--- src/rtl/atom_bus_pkg.sv ---
// Shared types and constants for the Atom bus initiator: FSM states, rombox
// register addresses, RW polarity and the phase-counter width.
package atom_bus_pkg;

    typedef enum logic [2:0] {
        ST_IDLE  = 3'd0,
        ST_PH1   = 3'd1,
        ST_PH2   = 3'd2,
        ST_HOLD  = 3'd3,
        ST_VPH1  = 3'd4,
        ST_VPH2  = 3'd5,
        ST_VHOLD = 3'd6,
        ST_DONE  = 3'd7
    } atom_state_e;

    localparam logic [15:0] ROMLATCH_ADDR = 16'hBFFF;
    localparam logic [15:0] SWLATCH_ADDR  = 16'hBFFE;
    localparam logic [15:0] JUMPER_ADDR   = 16'hBFFD;

    localparam logic RW_READ  = 1'b1;
    localparam logic RW_WRITE = 1'b0;

    localparam int PHASE_CNT_W = 4;

    function automatic bit phase_clks_ok(input int p);
        return (p >= 2) && (p <= 15);
    endfunction

endpackage

--- src/rtl/atom_bus_if.sv ---
// 6502-style Atom bus as seen by the RAM/ROM box: the initiator drives the
// master side, the responder (or its model) the slave side.
interface atom_bus_if #(
    parameter int ADDR_W = 16,
    parameter int DATA_W = 8
);

    logic [ADDR_W-1:0] Addr;
    logic              RW;
    logic              PHI2;
    logic [DATA_W-1:0] DataOut;
    logic              DataOE;
    logic [DATA_W-1:0] DataIn;

    modport master (
        output Addr,
        output RW,
        output PHI2,
        output DataOut,
        output DataOE,
        input  DataIn
    );

    modport slave (
        input  Addr,
        input  RW,
        input  PHI2,
        input  DataOut,
        input  DataOE,
        output DataIn
    );

endinterface

--- src/rtl/atom_phase_timer.sv ---
// Loadable down-counter shared by every PHI2 phase state; tc is high while
// the count sits at zero, i.e. on the last Clk of the current phase.
import atom_bus_pkg::*;

module atom_phase_timer (
    input  logic                   clk,
    input  logic                   rst_n,
    input  logic                   load,
    input  logic [PHASE_CNT_W-1:0] load_val,
    output logic                   tc
);

    logic [PHASE_CNT_W-1:0] cnt_q;
    logic [PHASE_CNT_W-1:0] cnt_d;

    always_comb begin
        cnt_d = cnt_q;
        if (load) begin
            cnt_d = load_val;
        end else if (cnt_q != '0) begin
            cnt_d = cnt_q - 1'b1;
        end
    end

    always_ff @(posedge clk or negedge rst_n) begin
        if (!rst_n) begin
            cnt_q <= '0;
        end else begin
            cnt_q <= cnt_d;
        end
    end

    assign tc = (cnt_q == '0);

endmodule

--- src/rtl/atom_bus_initiator.sv ---
// Atom bus cycle generator: turns single Req/Ack requests into PHI1/PHI2 bus
// cycles. Define ATOM_BUS_VERIFY_EN to add an automatic read-back after writes.
import atom_bus_pkg::*;

module atom_bus_initiator #(
    parameter int PHASE_CLKS = 4,
    parameter int ADDR_W     = 16,
    parameter int DATA_W     = 8
) (
    input  logic              Clk,
    input  logic              NReset,
    input  logic              Req,
    input  logic              ReqRW,
    input  logic [ADDR_W-1:0] ReqAddr,
    input  logic [DATA_W-1:0] ReqWData,
    output logic              Ack,
    output logic [DATA_W-1:0] RData,
    output logic              Busy,
    output logic              VerifyErr,
    atom_bus_if.master        bus,
    output atom_state_e       DbgState
);

    if (!phase_clks_ok(PHASE_CLKS)) begin : g_bad_phase_clks
        $error("atom_bus_initiator: PHASE_CLKS must be within 2..15");
    end

    localparam logic [PHASE_CNT_W-1:0] PHASE_RELOAD = PHASE_CNT_W'(PHASE_CLKS - 1);

    // Req/Ack handshake: Req is only looked at in IDLE; the edge that sees it
    // high accepts the request and raises Busy, which stays high through the
    // single-Clk Ack pulse. Req seen outside IDLE is dropped, never queued.

    atom_state_e       state_q, state_d;
    logic [ADDR_W-1:0] addr_q, addr_d;
    logic              rw_q, rw_d;
    logic              phi2_q, phi2_d;
    logic [DATA_W-1:0] dout_q, dout_d;
    logic              doe_q, doe_d;
    logic              ack_q, ack_d;
    logic              busy_q, busy_d;
    logic [DATA_W-1:0] rdata_q, rdata_d;
    logic              tmr_load;
    logic              tmr_tc;
`ifdef ATOM_BUS_VERIFY_EN
    logic              verr_q, verr_d;
`endif

    atom_phase_timer u_timer (
        .clk      (Clk),
        .rst_n    (NReset),
        .load     (tmr_load),
        .load_val (PHASE_RELOAD),
        .tc       (tmr_tc)
    );

    always_comb begin
        state_d  = state_q;
        addr_d   = addr_q;
        rw_d     = rw_q;
        phi2_d   = phi2_q;
        dout_d   = dout_q;
        doe_d    = doe_q;
        ack_d    = 1'b0;
        busy_d   = busy_q;
        rdata_d  = rdata_q;
        tmr_load = 1'b0;
`ifdef ATOM_BUS_VERIFY_EN
        verr_d   = verr_q;
`endif
        case (state_q)
            ST_IDLE: begin
                if (Req) begin
                    addr_d   = ReqAddr;
                    rw_d     = ReqRW;
                    dout_d   = ReqWData;
                    busy_d   = 1'b1;
                    tmr_load = 1'b1;
                    state_d  = ST_PH1;
                end
            end
            ST_PH1: begin
                if (tmr_tc) begin
                    phi2_d   = 1'b1;
                    doe_d    = (rw_q == RW_WRITE);
                    tmr_load = 1'b1;
                    state_d  = ST_PH2;
                end
            end
            ST_PH2: begin
                if (tmr_tc) begin
                    phi2_d  = 1'b0;
                    state_d = ST_HOLD;
                    if (rw_q == RW_READ) begin
                        rdata_d = bus.DataIn;
                    end
                end
            end
            ST_HOLD: begin
                // Address, RW and data stay put for this Clk so the
                // responder's falling-PHI2 latches see clean hold time.
                doe_d = 1'b0;
`ifdef ATOM_BUS_VERIFY_EN
                if (rw_q == RW_WRITE) begin
                    rw_d     = RW_READ;
                    tmr_load = 1'b1;
                    state_d  = ST_VPH1;
                end else begin
                    ack_d   = 1'b1;
                    state_d = ST_DONE;
                end
`else
                ack_d   = 1'b1;
                state_d = ST_DONE;
`endif
            end
`ifdef ATOM_BUS_VERIFY_EN
            ST_VPH1: begin
                if (tmr_tc) begin
                    phi2_d   = 1'b1;
                    tmr_load = 1'b1;
                    state_d  = ST_VPH2;
                end
            end
            ST_VPH2: begin
                if (tmr_tc) begin
                    phi2_d  = 1'b0;
                    rdata_d = bus.DataIn;
                    if (bus.DataIn != dout_q) begin
                        verr_d = 1'b1;
                    end
                    state_d = ST_VHOLD;
                end
            end
            ST_VHOLD: begin
                ack_d   = 1'b1;
                state_d = ST_DONE;
            end
`endif
            ST_DONE: begin
                rw_d    = RW_READ;
                busy_d  = 1'b0;
                state_d = ST_IDLE;
            end
            default: begin
                phi2_d  = 1'b0;
                doe_d   = 1'b0;
                rw_d    = RW_READ;
                busy_d  = 1'b0;
                state_d = ST_IDLE;
            end
        endcase
    end

    always_ff @(posedge Clk or negedge NReset) begin
        if (!NReset) begin
            state_q <= ST_IDLE;
            addr_q  <= '0;
            rw_q    <= RW_READ;
            phi2_q  <= 1'b0;
            dout_q  <= '0;
            doe_q   <= 1'b0;
            ack_q   <= 1'b0;
            busy_q  <= 1'b0;
            rdata_q <= '0;
        end else begin
            state_q <= state_d;
            addr_q  <= addr_d;
            rw_q    <= rw_d;
            phi2_q  <= phi2_d;
            dout_q  <= dout_d;
            doe_q   <= doe_d;
            ack_q   <= ack_d;
            busy_q  <= busy_d;
            rdata_q <= rdata_d;
        end
    end

`ifdef ATOM_BUS_VERIFY_EN
    always_ff @(posedge Clk or negedge NReset) begin
        if (!NReset) begin
            verr_q <= 1'b0;
        end else begin
            verr_q <= verr_d;
        end
    end
    assign VerifyErr = verr_q;
`else
    assign VerifyErr = 1'b0;
`endif

    assign bus.Addr    = addr_q;
    assign bus.RW      = rw_q;
    assign bus.PHI2    = phi2_q;
    assign bus.DataOut = dout_q;
    assign bus.DataOE  = doe_q;
    assign Ack         = ack_q;
    assign Busy        = busy_q;
    assign RData       = rdata_q;
    assign DbgState    = state_q;

endmodule

--- src/flat_wrapper.sv ---
// flat-port wrapper written by rule: the top's interface ports become plain ports
module atom_bus_initiator_flat 
#(
    parameter int PHASE_CLKS = 4,
    parameter int ADDR_W     = 16,
    parameter int DATA_W     = 8
)
  (Clk, NReset, Req, ReqRW, ReqAddr, ReqWData, Ack, RData, Busy, VerifyErr, DbgState, bus_Addr, bus_RW, bus_PHI2, bus_DataOut, bus_DataOE, bus_DataIn);
  atom_bus_if #(.ADDR_W(ADDR_W), .DATA_W(DATA_W)) bus_i ();
  input  logic Clk;
  input  logic NReset;
  input  logic Req;
  input  logic ReqRW;
  input  logic [ADDR_W-1:0] ReqAddr;
  input  logic [DATA_W-1:0] ReqWData;
  output logic Ack;
  output logic [DATA_W-1:0] RData;
  output logic Busy;
  output logic VerifyErr;
  output atom_state_e DbgState;
  output wire logic [$bits(bus_i.Addr)-1:0] bus_Addr;
  output wire logic [$bits(bus_i.RW)-1:0] bus_RW;
  output wire logic [$bits(bus_i.PHI2)-1:0] bus_PHI2;
  output wire logic [$bits(bus_i.DataOut)-1:0] bus_DataOut;
  output wire logic [$bits(bus_i.DataOE)-1:0] bus_DataOE;
  input wire logic [$bits(bus_i.DataIn)-1:0] bus_DataIn;
  assign bus_Addr = bus_i.Addr;
  assign bus_RW = bus_i.RW;
  assign bus_PHI2 = bus_i.PHI2;
  assign bus_DataOut = bus_i.DataOut;
  assign bus_DataOE = bus_i.DataOE;
  assign bus_i.DataIn = bus_DataIn;
  atom_bus_initiator #(.PHASE_CLKS(PHASE_CLKS), .ADDR_W(ADDR_W), .DATA_W(DATA_W)) u_core (.Clk(Clk), .NReset(NReset), .Req(Req), .ReqRW(ReqRW), .ReqAddr(ReqAddr), .ReqWData(ReqWData), .Ack(Ack), .RData(RData), .Busy(Busy), .VerifyErr(VerifyErr), .bus(bus_i), .DbgState(DbgState));
endmodule
--- config.mk ---
export PLATFORM = ihp-sg13g2
export DESIGN_NAME = atom_bus_initiator_flat
export DESIGN_NICKNAME = d
export VERILOG_FILES = /design/src/rtl/atom_bus_pkg.sv /design/src/rtl/atom_bus_if.sv /design/src/rtl/atom_phase_timer.sv /design/src/rtl/atom_bus_initiator.sv /design/src/flat_wrapper.sv
export SDC_FILE = /design/constraint.sdc
export NUM_CORES = 1
export LEC_CHECK = 0
export BUFFER_PORTS_ARGS = -buffer_cell sg13g2_buf_2
export CAP_MARGIN = 5
export CORE_ASPECT_RATIO = 1.25
export CORE_MARGIN = 35
export CORE_UTILIZATION = 52
export CTS_CLUSTER_SIZE = 4
export DETAILED_ROUTE_END_ITERATION = 10
export HOLD_SLACK_MARGIN = 0.03
export MAX_ROUTING_LAYER = Metal4
export PLACE_DENSITY_LB_ADDON = 0.05
export SETUP_SLACK_MARGIN = 0.5
export SLEW_MARGIN = 20
export SYNTH_ARGS = -nofsm -noshare
export SYNTH_HDL_FRONTEND = slang
export SYNTH_SLANG_ARGS = --single-unit
--- constraint.sdc ---
create_clock -name Clk -period 2.25 [get_ports Clk]
set_input_delay 0.1125 -clock Clk [delete_from_list [all_inputs] [get_ports Clk]]
set_output_delay 0.1125 -clock Clk [all_outputs]
set_load 0.05 [all_outputs]
-- Word level (Yosys, flattened, before mapping)
Index checks and enable logic that the tools add are counted.
- register bits: 44
- bits in latches: 0
- memory bits (writable): 0
- bits in read-only memories: 0
- input port bits: 36
- output and inout port bits: 41
- word-level logic and storage cells: 54
- memories: 0
- $add $sub $neg: 1
- multiply operators: 0
- div/mod/pow operators: 0
- $lt $le $gt $ge: 0
- equality and inequality tests: 7
- shift operators: 0
- multiplexer cells: 19
- bitwise operators: 4
- reductions and logical operators: 13
- operators with widths (operator ; count):
    $pmux W3 S4 ; 1
    $mux W3 ; 3
    $reduce_and A3 Y1 ; 3
    $reduce_or A3 Y1 ; 3
    $mux W1 ; 8
    $mux W4 ; 2
    $pmux W1 S2 ; 4
    $eq A3 B2 Y1 const B ; 2
    $reduce_and A2 Y1 ; 3
    $logic_not A4 Y1 ; 1
    $ne A2 B1 Y1 const B ; 2
    $not A1 Y1 ; 4
    $reduce_bool A4 Y1 ; 1
    $sub A4 B1 Y4 const B ; 1
    $eq A3 B1 Y1 const B ; 1
    $eq A3 B3 Y1 const B ; 1
    $logic_not A3 Y1 ; 1
    $pmux W1 S3 ; 1
    $ne A2 B2 Y1 const B ; 1
    $reduce_bool A2 Y1 ; 1

-- Depth between registers and ports, before layout
Gate-level depths: netlist of run 1.
- depth in word-level cells: 4
- mapped depth: 5
- gate-level depth less buffers: 3

-- Cells and area by module
Synthesis of run 1 repeated with hierarchy kept, for this count alone.
- cells, all modules: 133
- area, all modules: 3381.9 sq um
- by module, submodules not included (module ; instances ; cells each ; area each (sq um) ; seq. area each (sq um)):
    atom_bus_initiator ; 1 ; 113 ; 3017.3 ; 1959.6
    atom_phase_timer ; 1 ; 20 ; 364.7 ; 196.0

-- Worst setup path after synthesis of run 1
Ideal clock, no wire load.
- path type: reg-to-reg
- start point: register u_core.state_q[1], in the netlist u_core.DbgState[1]
- end point: register u_core.addr_q[0], in the netlist u_core.bus.Addr[0]
- setup time: 0.123 ns
- data arrival time: 0.974 ns
- required time: 2.127 ns
- slack: 1.153 ns
- cell stages (with the launch flop): 6
- buffers on the path: 2
- period minus slack after synthesis: 1.097 ns
- cells stage by stage: dfrbpq_1 nor2_1 nand2_1 buf_4 buf_4 mux2_1
- word-level cells in the longest chain between the ends: 2
- ends and longest elaborated chain (item ; line ; text):
    start, declared ; atom_bus_initiator.sv:34 ; atom_state_e state_q, state_d;
    start signal, assigned ; atom_bus_initiator.sv:167 ; state_q <= state_d;
    $logic_not A3 Y1 ; atom_bus_initiator.sv:71 ; case (state_q)
    $reduce_and A2 Y1 (no line) ; -- ;
    end signal, assigned ; atom_bus_initiator.sv:168 ; addr_q <= addr_d;
    end, declared ; atom_bus_initiator.sv:35 ; logic [ADDR_W-1:0] addr_q, addr_d;
Every way passes these cells.
A chain may end at the register's enable or synchronous reset.

-- Worst setup path in the final report of run 1
- start point: register u_core.u_timer.cnt_q[0]
- end point: register u_core.rdata_q[5], in the netlist u_core.RData[5]
- word-level cells in the longest chain between the ends: 2
- ends and longest elaborated chain (item ; line ; text):
    start, declared ; atom_phase_timer.sv:13 ; logic [PHASE_CNT_W-1:0] cnt_q;
    start signal, assigned ; atom_phase_timer.sv:29 ; cnt_q <= cnt_d;
    $logic_not A4 Y1 ; atom_phase_timer.sv:33 ; assign tc = (cnt_q == '0);
    $reduce_and A3 Y1 (no line) ; -- ;
    end signal, assigned ; atom_bus_initiator.sv:175 ; rdata_q <= rdata_d;
    end, declared ; atom_bus_initiator.sv:42 ; logic [DATA_W-1:0] rdata_q, rdata_d;
Every way passes these cells.

==> key figures, run 1 <==
Run status
  – Status: complete, no violations

Synthesis
  – #FFs+latches synth: 44
  – Synth cell types: 21
  – Cells after Synth: 125
  – Ys Warns: 1
  – Syn nets: 161
  – Sequential area share after synthesis: 0.669
  – Main flop type after synthesis: dfrbpq_1
  – Syn Area/Cell: ~26 sq um
  – Netlist Area Pre-Place: 3220 sq um

Route
  – Via count: between 1000 and 1500
  – Final wirelength: between 7000 and 8000 um
  – Drc violations: 0
  – Mean routed wirelength per cell: 35.1 um
  – Antenna viol nets, final: 0
  – DR iter-0 viols: 85
  – Drt pass-1 iters: 4
  – Drt via density: approximately 5.9

Timing
  – RSZ-0062 raised after global routing: false
  – Slew Limit Headroom: 0.741
  – Max Fclk: 0.651 GHz
  – Final worst-path cycle share: 0.683
  – Worst slew pin tran: 0.650 ns
  – TNS Setup: 0 ns
  – Post-layout minimum cycle time: 1.54 ns
  – Final hold vios: 0
  – Worst Skew: about 0.0032 ns
  – Max-fanout violation count: 0
  – Max Slew Vio Count: 0
  – Final setup fails: 0

Worst setup path
  – Crit path DAT: 1.64 ns
  – CP Data Required Time: roughly 2.4 ns
  – Worst-path fanout max: 8
  – FF-to-FF Start: u_core.u_timer.cnt_q[0]
  – Critical Path Start: u_core.u_timer.cnt_q[0]
  – CP endpoint kind: register
  – Kind of critical path: register to register
  – Reg2reg path depth: 3
  – Worst R2R End: u_core.RData[5]
  – Reg-to-reg slack, setup: 0.71 ns
  – Critical Path Start Type: register

Clocking
  – Worst skew pair latency: 0.23 ns
  – CTS Buf Count: 9
  – CTS tree: done
  – H-tree depth: 3
  – Root Buffer: buf_4
  – Clock buffer depth: 2
  – Postcts setup bufs: 0
  – Clk sinks: 44
  – Post-CTS resize count: 0
  – Number of hold buffers added after cts: 0
  – Clock transition at path regs: 0.04 ns

Floorplanning
  – Starting Density: 0.553
  – Die area: about 22000 sq um
  – Die H: roughly 160 um
  – Core Region: just under 6000 sq um
  – DIE WIDTH: 140 um
  – Num rows: 22
  – # IOs: between 70 and 80
  – # Taps: 0

Pwr
  – Cell leakage power: 138 nW
  – Cell Pwr Density: 835 nW/um^2
  – VDD IR-drop max: 6140 uV
  – Tot Pwr: 3.40 mW

Placement
  – GP Congestion: 0.689
  – Post-detailed-placement half-perimeter wirelength: 6350 um
  – PortBufs: 75

GRT
  – Largest net degree at the start of global routing: 9
  – Initial antenna violation count: 0
  – Total track usage: 0.0641
  – Vias in the first global route: 1380
  – First-pass GRT wire length: around 11000 um
  – GR Overflow Total: 0

Worst hold path
  – Hold Path End: u_core.bus.Addr[9]
  – Hold Crit Depth: 2
  – Hold Startpoint: ReqAddr[9]
  – Min-delay worst type: input port to register

Layout
  – Commonest non-fill, non-tap cells in the layout: 75 x buf_2, 44 x dfrbpq_1, 32 x mux2_1
  – Filler Cell Count: 276
  – Commonest non-fill, non-tap cell in the layout: buf_2
  – Layout overhead on the synthesized area: 26.1%
  – Diode count: 0
  – Final layout net count: 252
  – Post-layout util: 0.697
  – Share of cells above drive strength 1: 0.394

Run
  – MaxCap Viol Count: 0
==> flip-flops by register name, indices dropped and copies added, names as in the netlist <==
| register | cells |
|---|---|
| u_core.bus.Addr | 16 |
| u_core.RData | 8 |
| u_core.bus.DataOut | 8 |
| u_core.u_timer.cnt_q | 4 |
| u_core.DbgState | 3 |
| u_core.Ack | 1 |
| u_core.Busy | 1 |
| u_core.bus.DataOE | 1 |
| u_core.bus.PHI2 | 1 |
| u_core.bus.RW | 1 |
==> cells in the mapped netlist, types with 3 or more instances <==
| cell type | number | area (sq um) |
|---|---|---|
| nand3b_1 | 3 | 38.1 |
| nor2b_1 | 4 | 36.3 |
| a21oi_1 | 3 | 27.2 |
| dfrbpq_1 | 44 | 2160 |
| mux2_1 | 32 | 581 |
| nand4_1 | 4 | 43.5 |
| buf_4 | 4 | 58.1 |
| nor2_1 | 5 | 36.3 |
| nand3_1 | 6 | 54.4 |
| nand2_1 | 4 | 29.0 |
==> critical path: stages, from the launching register on <==
cell,delay (ns)
dfrbpq_1,0.23
nor4_2,0.31
nand4_1,0.63
mux2_1,0.26
==> kinds of logic after synthesis <==
logic type / count (synthesis) / synth area share
buf+inv: 8 / 0.0259
simple gates: 34 / 0.105
mux: 32 / 0.180
other cells: 1 / 0.00225
flops: 44 / 0.669
compound gates: 6 / 0.0186
==> through the flow <==
step           instance area [sq um]  hold slack (ns)  worst slack, ns  std cells
2_1_floorplan                   3220            0.210             1.15        125
3_3_place_gp                    3910            0.276            0.808        205
3_5_place_dp                    3910            0.288            0.728        205
4_1_cts                         4060           0.0682            0.721        218
5_1_grt                         4060           0.0603            0.629        218
6_report                        4060           0.0759            0.714        218
==> layout make-up <==
cell class	count	area, sq um	share of cell area
inverters	2	10.9	0.00268
repair buffers	86	760	0.187
flip-flops and latches	44	2160	0.530
tie cells	1	7.26	0.00179
clock inverters	4	21.8	0.00536
multi-input cells	72	978	0.241
clock buffers	9	131	0.0321
==> per-layer routing <==
metal / GRT usage / routed length, um / vias to the layer above
Metal5: - / 0 / -
Metal2: 0.124 / 4450 / 602
Metal3: 0.0673 / 3140 / 18
Metal4: 0 / 61 / 0
Metal1: - / - / 663
==> report_power, final <==
part | internal, mW | switching (mW)
clock | 0.152 | 0.171
sequential | 1.57 | 0.143
combinational | 0.475 | 0.883
==> how the worst max path moves through the flow <==
| stage | to | slack (ns) | depth (start not counted) |
|---|---|---|---|
| after floorplan | u_core.bus.Addr[0] | 1.15 | 5 |
| after global placement | u_core.RData[1] | 0.81 | 3 |
| after detailed placement | u_core.RData[5] | 0.73 | 3 |
| after CTS | u_core.RData[5] | 0.72 | 3 |
| after global routing | u_core.RData[5] | 0.63 | 3 |
| final | u_core.RData[5] | 0.71 | 3 |
(Power assumes the default switching activity.)
==> run 2: changes to the inputs <==
--- a/config.mk
+++ b/config.mk
@@ -9,7 +9,7 @@
 export CAP_MARGIN = 5
 export CORE_ASPECT_RATIO = 1.25
 export CORE_MARGIN = 35
-export CORE_UTILIZATION = 52
+export CORE_UTILIZATION = 49
 export CTS_CLUSTER_SIZE = 4
 export DETAILED_ROUTE_END_ITERATION = 10
 export HOLD_SLACK_MARGIN = 0.03
==> constraint.sdc (replaced) <==
create_clock -name Clk -period 1.6 [get_ports Clk]
set_input_delay 0.08 -clock Clk [delete_from_list [all_inputs] [get_ports Clk]]
set_output_delay 0.08 -clock Clk [all_outputs]
set_load 0.05 [all_outputs]
==> run 2 against run 1 <==
Net effect: hold slack worse by 0.032 ns; clock power is 40% higher; maximum frequency is 47% higher; largest power group unchanged; clock skew hardly changed; highest routed layer unchanged; critical path depth is 1 higher; global-route usage is 0.17 points lower; final cell count is 9.2% higher.
==> key figures, run 2 (synthesis gave the netlist of run 1 again) <==
Run status
  – Status: complete, no violations

Worst setup path
  – Critical path depth in cells: 4 (+1)
  – Critical path buffer and inverter count: 1 (+1)
  – CP endpoint: u_core.RData[1]
  – CP peak stage delay: 0.22 ns (-0.41 ns)
  – Worst R2R End: u_core.RData[1]
  – Critical path's slowest cell: dfrbpq_1
  – Kind of critical path: register to register
  – Critical Path Start Type: register
  – Reg2reg path depth: 4 (+1)
  – Worst-path fanout max: 8 (unchanged)
  – FF-to-FF Start: u_core.u_timer.cnt_q[1]
  – Crit path DAT: 1.15 ns (-0.49 ns)
  – CP endpoint kind: register
  – Reg-to-reg slack, setup: 0.55 ns (-0.16 ns)
  – Worst path cell trace: nor4_2, nand4_1, buf_1, mux2_1
  – Critical Path Start: u_core.u_timer.cnt_q[1]
  – CP Data Required Time: 1.71 ns (-0.65 ns)
  – CP delay by family, top: simple AND/OR/NAND/NOR gates

GRT
  – Initial antenna violation count: 0 (unchanged)
  – First-pass GRT wire length: 10700 um (+0.88%)
  – GR Overflow Total: 0 (unchanged)
  – Vias in the first global route: 1345 (-2.5%)
  – Total track usage: 0.0624 (-0.00167)
  – Largest net degree at the start of global routing: 9 (unchanged)

Layout
  – Layout overhead on the synthesized area: 36.2%
  – Share of cells above drive strength 1: 0.382 (-0.0121)
  – Commonest non-fill, non-tap cell in the layout: buf_2
  – Post-layout util: 0.697 (about the same)
  – Commonest non-fill, non-tap cells in the layout: 76 x buf_2, 44 x dfrbpq_1, 32 x mux2_1
  – Diode count: 0 (unchanged)
  – Max reg flops: 16 (unchanged)
  – Fin area: 4390 sq um (+8.1%)
  – Final layout net count: 272 (+7.9%)

Route
  – Drc violations: 0 (unchanged)
  – DR iter-0 viols: 37 (-56%)
  – Mean routed wirelength per cell: 33.2 um (-5.5%)
  – Antenna viol nets, final: 0 (unchanged)
  – Via count: 1331 (+3.7%)
  – Final wirelength: 7900 um (+3.2%)
  – Drt via density: 5.59 (-5.0%)
  – Drt pass-1 iters: 4 (unchanged)

Timing
  – Final worst-path cycle share: 0.654 (-0.0286)
  – TNS Setup: 0 ns (unchanged)
  – Final setup fails: 0 (unchanged)
  – Fin Hold WS: 0.0440 ns (-0.0319 ns)
  – Max Slew Vio Count: 0 (unchanged)
  – Max Fclk: 0.955 GHz (+47%)
  – RSZ-0062 raised after global routing: false
  – Max-fanout violation count: 0 (unchanged)
  – Slew Limit Headroom: 0.911 (+0.170)
  – Worst slew pin tran: 0.223 ns (-0.427 ns)
  – Worst Skew: 0.00320 ns (+0.0000226 ns)
  – Post-layout minimum cycle time: 1.05 ns (-0.490 ns)
  – Final hold vios: 0 (unchanged)

Clocking
  – Clock buffer depth: 2 (unchanged)
  – Clk sinks: 44 (unchanged)
  – Root Buffer: buf_4
  – Clock transition at path regs: 0.04 ns (about the same)
  – Worst skew pair latency: 0.23 ns (about the same)
  – CTS Buf Count: 9 (unchanged)
  – H-tree depth: 3 (unchanged)
  – CTS tree: done

Placement
  – Post-DP Area: 3940 sq um (+0.60%)
  – GP Congestion: 0.679 (-1.5%)
  – PortBufs: 75 (unchanged)
  – Post-detailed-placement half-perimeter wirelength: 6460 um (+1.7%)

Floorplanning
  – DIE WIDTH: 143 um (+1.5%)
  – Core Region: 6300 sq um (+8.1%)
  – # Taps: 0 (unchanged)
  – # IOs: 77 (unchanged)
  – Starting Density: 0.512 (-0.0416)
  – Num rows: 23 (+4.5%)
  – Die H: 161 um (+1.7%)
  – Die area: 22900 sq um (+3.2%)

Run
  – MaxCap Viol Count: 0 (unchanged)

Worst hold path
  – Min-delay worst type: input port to register
  – Hold Crit Depth: 2 (unchanged)

Pwr
  – VDD IR-drop max: 6020 uV (-1.9%)
  – Cell leakage power: 155 nW (+12%)
  – Cell Pwr Density: 1100 nW/um^2 (+32%)
## run 2: worst register-to-register path, stage delays in order (launching register included)
cell	delay (ns)
dfrbpq_1	0.22
nor4_2	0.18
nand4_1	0.15
buf_1	0.21
mux2_1	0.18
## run 2: where the power goes
part / switching, mW / internal, mW / total, mW
clock network: 0.238 / 0.214 / 0.453
registers: 0.209 / 2.21 / 2.42
logic: 1.25 / 0.701 / 1.95
## run 2: stage by stage
step | cells | power (mW) | worst slack, ns
floorplan | 125 | 3.76 | 0.503
global placement | 206 | 4.33 | 0.436
detailed placement | 206 | 4.38 | 0.366
CTS | 221 | 4.85 | 0.555
global route | 238 | 5.04 | 0.501
finish | 238 | 4.83 | 0.553
## run 2: layout make-up
class	instances	area [sq um]
Fill cell	283	1910
Multi-Input combinational cell	72	989
Sequential cell	44	2160
Tie cell	1	7.26
Clock buffer	9	131
Clock inverter	4	21.8
Timing Repair Buffer	106	1080
Inverter	2	10.9
## run 2: how the worst min path moves through the flow
| stage | endpoint | startpoint |
|---|---|---|
| detailed placement | u_core.bus.DataOut[6] | ReqWData[6] |
| global route | u_core.bus.Addr[13] | ReqAddr[13] |
| global placement | u_core.Busy | u_core.Busy |
| CTS | u_core.bus.DataOut[6] | ReqWData[6] |
| floorplan | u_core.Ack | NReset |
| finish | u_core.bus.Addr[12] | ReqAddr[12] |
## run 2: timing repair
item                       CTS  global route
hold buffers                 0            17
setup endpoints to repair   29             4
gates resized for setup      3             1
pin swaps                    2             0
hold endpoints to repair     0            17
setup buffers                2             0
## run 2: layer usage
layer / vias to the layer above / track usage / wire, um
Metal5: - / - / 0
Metal1: 699 / - / -
Metal2: 618 / 0.120 / 4620
Metal3: 14 / 0.0664 / 3230
Metal4: 0 / 0 / 51
==> run 3: changes to the inputs <==
--- a/config.mk
+++ b/config.mk
@@ -5,6 +5,7 @@
 export SDC_FILE = /design/constraint.sdc
 export NUM_CORES = 1
 export LEC_CHECK = 0
+export ABC_AREA = 1
 export BUFFER_PORTS_ARGS = -buffer_cell sg13g2_buf_2
 export CAP_MARGIN = 5
 export CORE_ASPECT_RATIO = 1.25
==> constraint.sdc (replaced) <==
create_clock -name Clk -period 1.1 [get_ports Clk]
set_input_delay 0.055 -clock Clk [delete_from_list [all_inputs] [get_ports Clk]]
set_output_delay 0.055 -clock Clk [all_outputs]
set_load 0.05 [all_outputs]
==> run 3 against run 2 <==
Net effect: utilization rose by 27 points; non-clock buffer count rose by 71; die area rose by 1.4%; clock skew rose by 0.0048 ns; combinational power rose to 2.7 times the previous value; cell area rose by 41%; critical path depth rose by 3; synthesized area rose by 2.7%; synthesized cell count rose by 24%; worst setup slack got worse by 0.54 ns.
==> key figures, run 3 <==
Run status
  – Status: complete, no violations

Worst setup path
  – Crit path DAT: 1.20 ns (+0.05 ns)
  – CP Data Required Time: 1.22 ns (-0.49 ns)
  – Critical Path Start Type: register
  – CP delay by family, top: simple AND/OR/NAND/NOR gates
  – Worst R2R End: u_core.RData[5]
  – Reg2reg path depth: 7 (+3)
  – CP peak stage delay: 0.23 ns (about the same)
  – Critical path's slowest cell: dfrbpq_2
  – FF-to-FF Start: u_core.DbgState[0]
  – Kind of critical path: register to register
  – Worst path cell trace: nor2_1, nand2_2, inv_1, nand3_1, buf_4, nand2_1, nand2_1
  – Worst-path fanout max: 8 (unchanged)
  – Most Frequent Cell on Critical Path: nand2_1
  – Reg-to-reg slack, setup: 0.02 ns (-0.54 ns)
  – Critical path buffer and inverter count: 2 (+1)
  – CP endpoint kind: register

GRT
  – Total track usage: 0.0802 (+0.0177)
  – Largest net degree at the start of global routing: 9 (unchanged)
  – First-pass GRT wire length: 14100 um (+32%)
  – GR Overflow Total: 0 (unchanged)
  – Vias in the first global route: 1760 (+31%)
  – Initial antenna violation count: 0 (unchanged)

Layout
  – Share of cells above drive strength 1: 0.532 (+0.150)
  – Final layout net count: 374 (+38%)
  – Fin area: 6180 sq um (+41%)
  – Post-layout util: 0.967 (+0.270)
  – Commonest non-fill, non-tap cell in the layout: buf_8
  – Layout overhead on the synthesized area: 86.5%
  – Max reg flops: 16 (unchanged)
  – Commonest non-fill, non-tap cells in the layout: 49 x buf_8, 47 x buf_1, 44 x buf_2
  – Diode count: 0 (unchanged)

Clocking
  – Clock transition at path regs: 0.05 ns (about the same)
  – CTS tree: done
  – Worst skew pair latency: 0.23 ns (about the same)
  – Clock buffer depth: 2 (unchanged)
  – CTS Buf Count: 9 (unchanged)
  – Root Buffer: buf_4
  – H-tree depth: 3 (unchanged)
  – Clk sinks: 44 (unchanged)

Route
  – Drt via density: 6.29 (+12%)
  – Highest routed metal layer: Metal4
  – Metal2 WL: 7960 um (+72%)
  – Final wirelength: 14100 um (+78%)
  – DR iter-0 viols: 306 (+730%)
  – Mean routed wirelength per cell: 41.4 um (+25%)
  – WL Metal3: 5010 um (+55%)
  – Drc violations: 0 (unchanged)
  – Antenna viol nets, final: 0 (unchanged)
  – DR WL Metal4: 1110 um (+2100%)
  – Via count: 2139 (+61%)
  – Drt pass-1 iters: 4 (unchanged)

Timing
  – TNS Setup: 0 ns (unchanged)
  – Slew Limit Headroom: 0.902 (-0.00876)
  – Final worst-path cycle share: 0.983 (+0.329)
  – Worst slew pin tran: 0.245 ns (+0.0220 ns)
  – Final hold vios: 0 (unchanged)
  – Post-layout minimum cycle time: 1.08 ns (+0.0351 ns)
  – Max-fanout violation count: 0 (unchanged)
  – Max Fclk: 0.924 GHz (-3.2%)
  – Fin Hold WS: 0.0752 ns (+0.0312 ns)
  – Worst Skew: 0.00805 ns (+0.00485 ns)
  – RSZ-0062 raised after global routing: true
  – Max Slew Vio Count: 0 (unchanged)
  – Final setup fails: 0 (unchanged)

Floorplanning
  – DIE WIDTH: 144 um (+0.68%)
  – # Taps: 0 (unchanged)
  – Starting Density: 0.519 (+0.00695)
  – # IOs: 77 (unchanged)
  – Die area: 23200 sq um (+1.4%)
  – Die H: 162 um (+0.76%)
  – Num rows: 23 (unchanged)
  – Core Region: 6380 sq um (+1.3%)

Pwr
  – Cell Pwr Density: 1600 nW/um^2 (+46%)
  – VDD IR-drop max: 13500 uV (+120%)
  – Tot Pwr: 9.89 mW (+100%)
  – Cell leakage power: 111 nW (-28%)

Placement
  – Post-detailed-placement half-perimeter wirelength: 6600 um (+2.2%)
  – GP Congestion: 0.695 (+2.4%)
  – Post-DP Area: 4070 sq um (+3.4%)
  – PortBufs: 75 (unchanged)

Run
  – MaxCap Viol Count: 0 (unchanged)

Synthesis
  – Sequential area share after synthesis: 0.651 (-0.0176)
  – Synth area leaders: dfrbpq_1 65%, mux2_1 13%, nand2_1 9.6%
  – Ranking of synthesized cells by instance count: 44 x dfrbpq_1, 44 x nand2_1, 24 x mux2_1
  – Cells after Synth: 155 (+24%)
  – Area fraction of the dominant cell type after synthesis: 0.651 (-0.0176)
  – Yosys top cell by area: dfrbpq_1
  – Syn nets: 191 (+19%)
  – Ys Warns: 1 (unchanged)
  – Synth cell types: 21 (unchanged)
  – Main flop type after synthesis: dfrbpq_1
  – Syn Area/Cell: 21.4 sq um (-17%)
  – #FFs+latches synth: 44 (unchanged)
  – Netlist Area Pre-Place: 3310 sq um (+2.7%)

Worst hold path
  – Min-delay worst type: input port to asynchronous set/reset pin
==> run 3: cell type report <==
class	instances	area, sq um
clock inverters	4	21.8
flip-flops and latches	44	2230
repair buffers	177	2590
clock buffers	9	131
fillers	73	209
inverters	9	59.9
multi-input cells	96	1140
tie cells	1	7.26
==> run 3: cell families after synthesis <==
group | count (synthesis) | share of synthesized area
simple gates | 62 | 0.151
compound gates | 8 | 0.0230
other cells | 1 | 0.00219
buf+inv | 14 | 0.0329
flops | 44 | 0.651
mux | 24 | 0.132
xor+xnor | 2 | 0.00877
==> run 3: per-layer routing <==
layer	vias to the layer above	track usage
Metal5	-	-
Metal4	0	0.00326
Metal3	146	0.0777
Metal2	1084	0.160
Metal1	909	-
==> run 3: power breakdown <==
group,switching (mW),internal [mW]
Sequential,0.503,3.38
Clock,0.426,0.313
Combinational,2.66,2.61
Total,3.59,6.30
==> run 3: worst max-delay path by stage <==
stage                                        from             endpoint  slack (ns)  cells past startpoint
after floorplan                u_core.DbgState[1]  u_core.bus.Addr[10]        0.21                      5
after global placement         u_core.DbgState[2]  u_core.bus.Addr[13]        0.14                      5
after detailed placement  u_core.u_timer.cnt_q[0]      u_core.RData[2]        0.09                      7
after CTS                 u_core.u_timer.cnt_q[1]      u_core.RData[2]        0.22                      6
after global routing           u_core.DbgState[0]      u_core.RData[5]       -0.03                      7
final                          u_core.DbgState[0]      u_core.RData[5]        0.02                      7
==> run 3: timing repair <==
action	4_1_cts	5_1_grt
hold buffers	33	0
setup buffers	27	27
setup endpoints to repair	82	84
pin swaps	10	12
gates resized for setup	134	45
endpoints found under the hold margin	33	0
==> run 3: metrics by stage <==
step / instances / worst slack [ns]
2_1_floorplan: 155 / 0.205
3_3_place_gp: 240 / 0.144
3_5_place_dp: 240 / 0.0871
4_1_cts: 313 / 0.220
5_1_grt: 340 / -0.0344
6_report: 340 / 0.0182
==> run 3: worst register-to-register path: cells and delay by family (launching register included) <==
| family | cells | stage delay, ns |
|---|---|---|
| and+or+nand+nor | 5 | 0.49 |
| DFF | 1 | 0.23 |
| buffers and inverters | 2 | 0.23 |
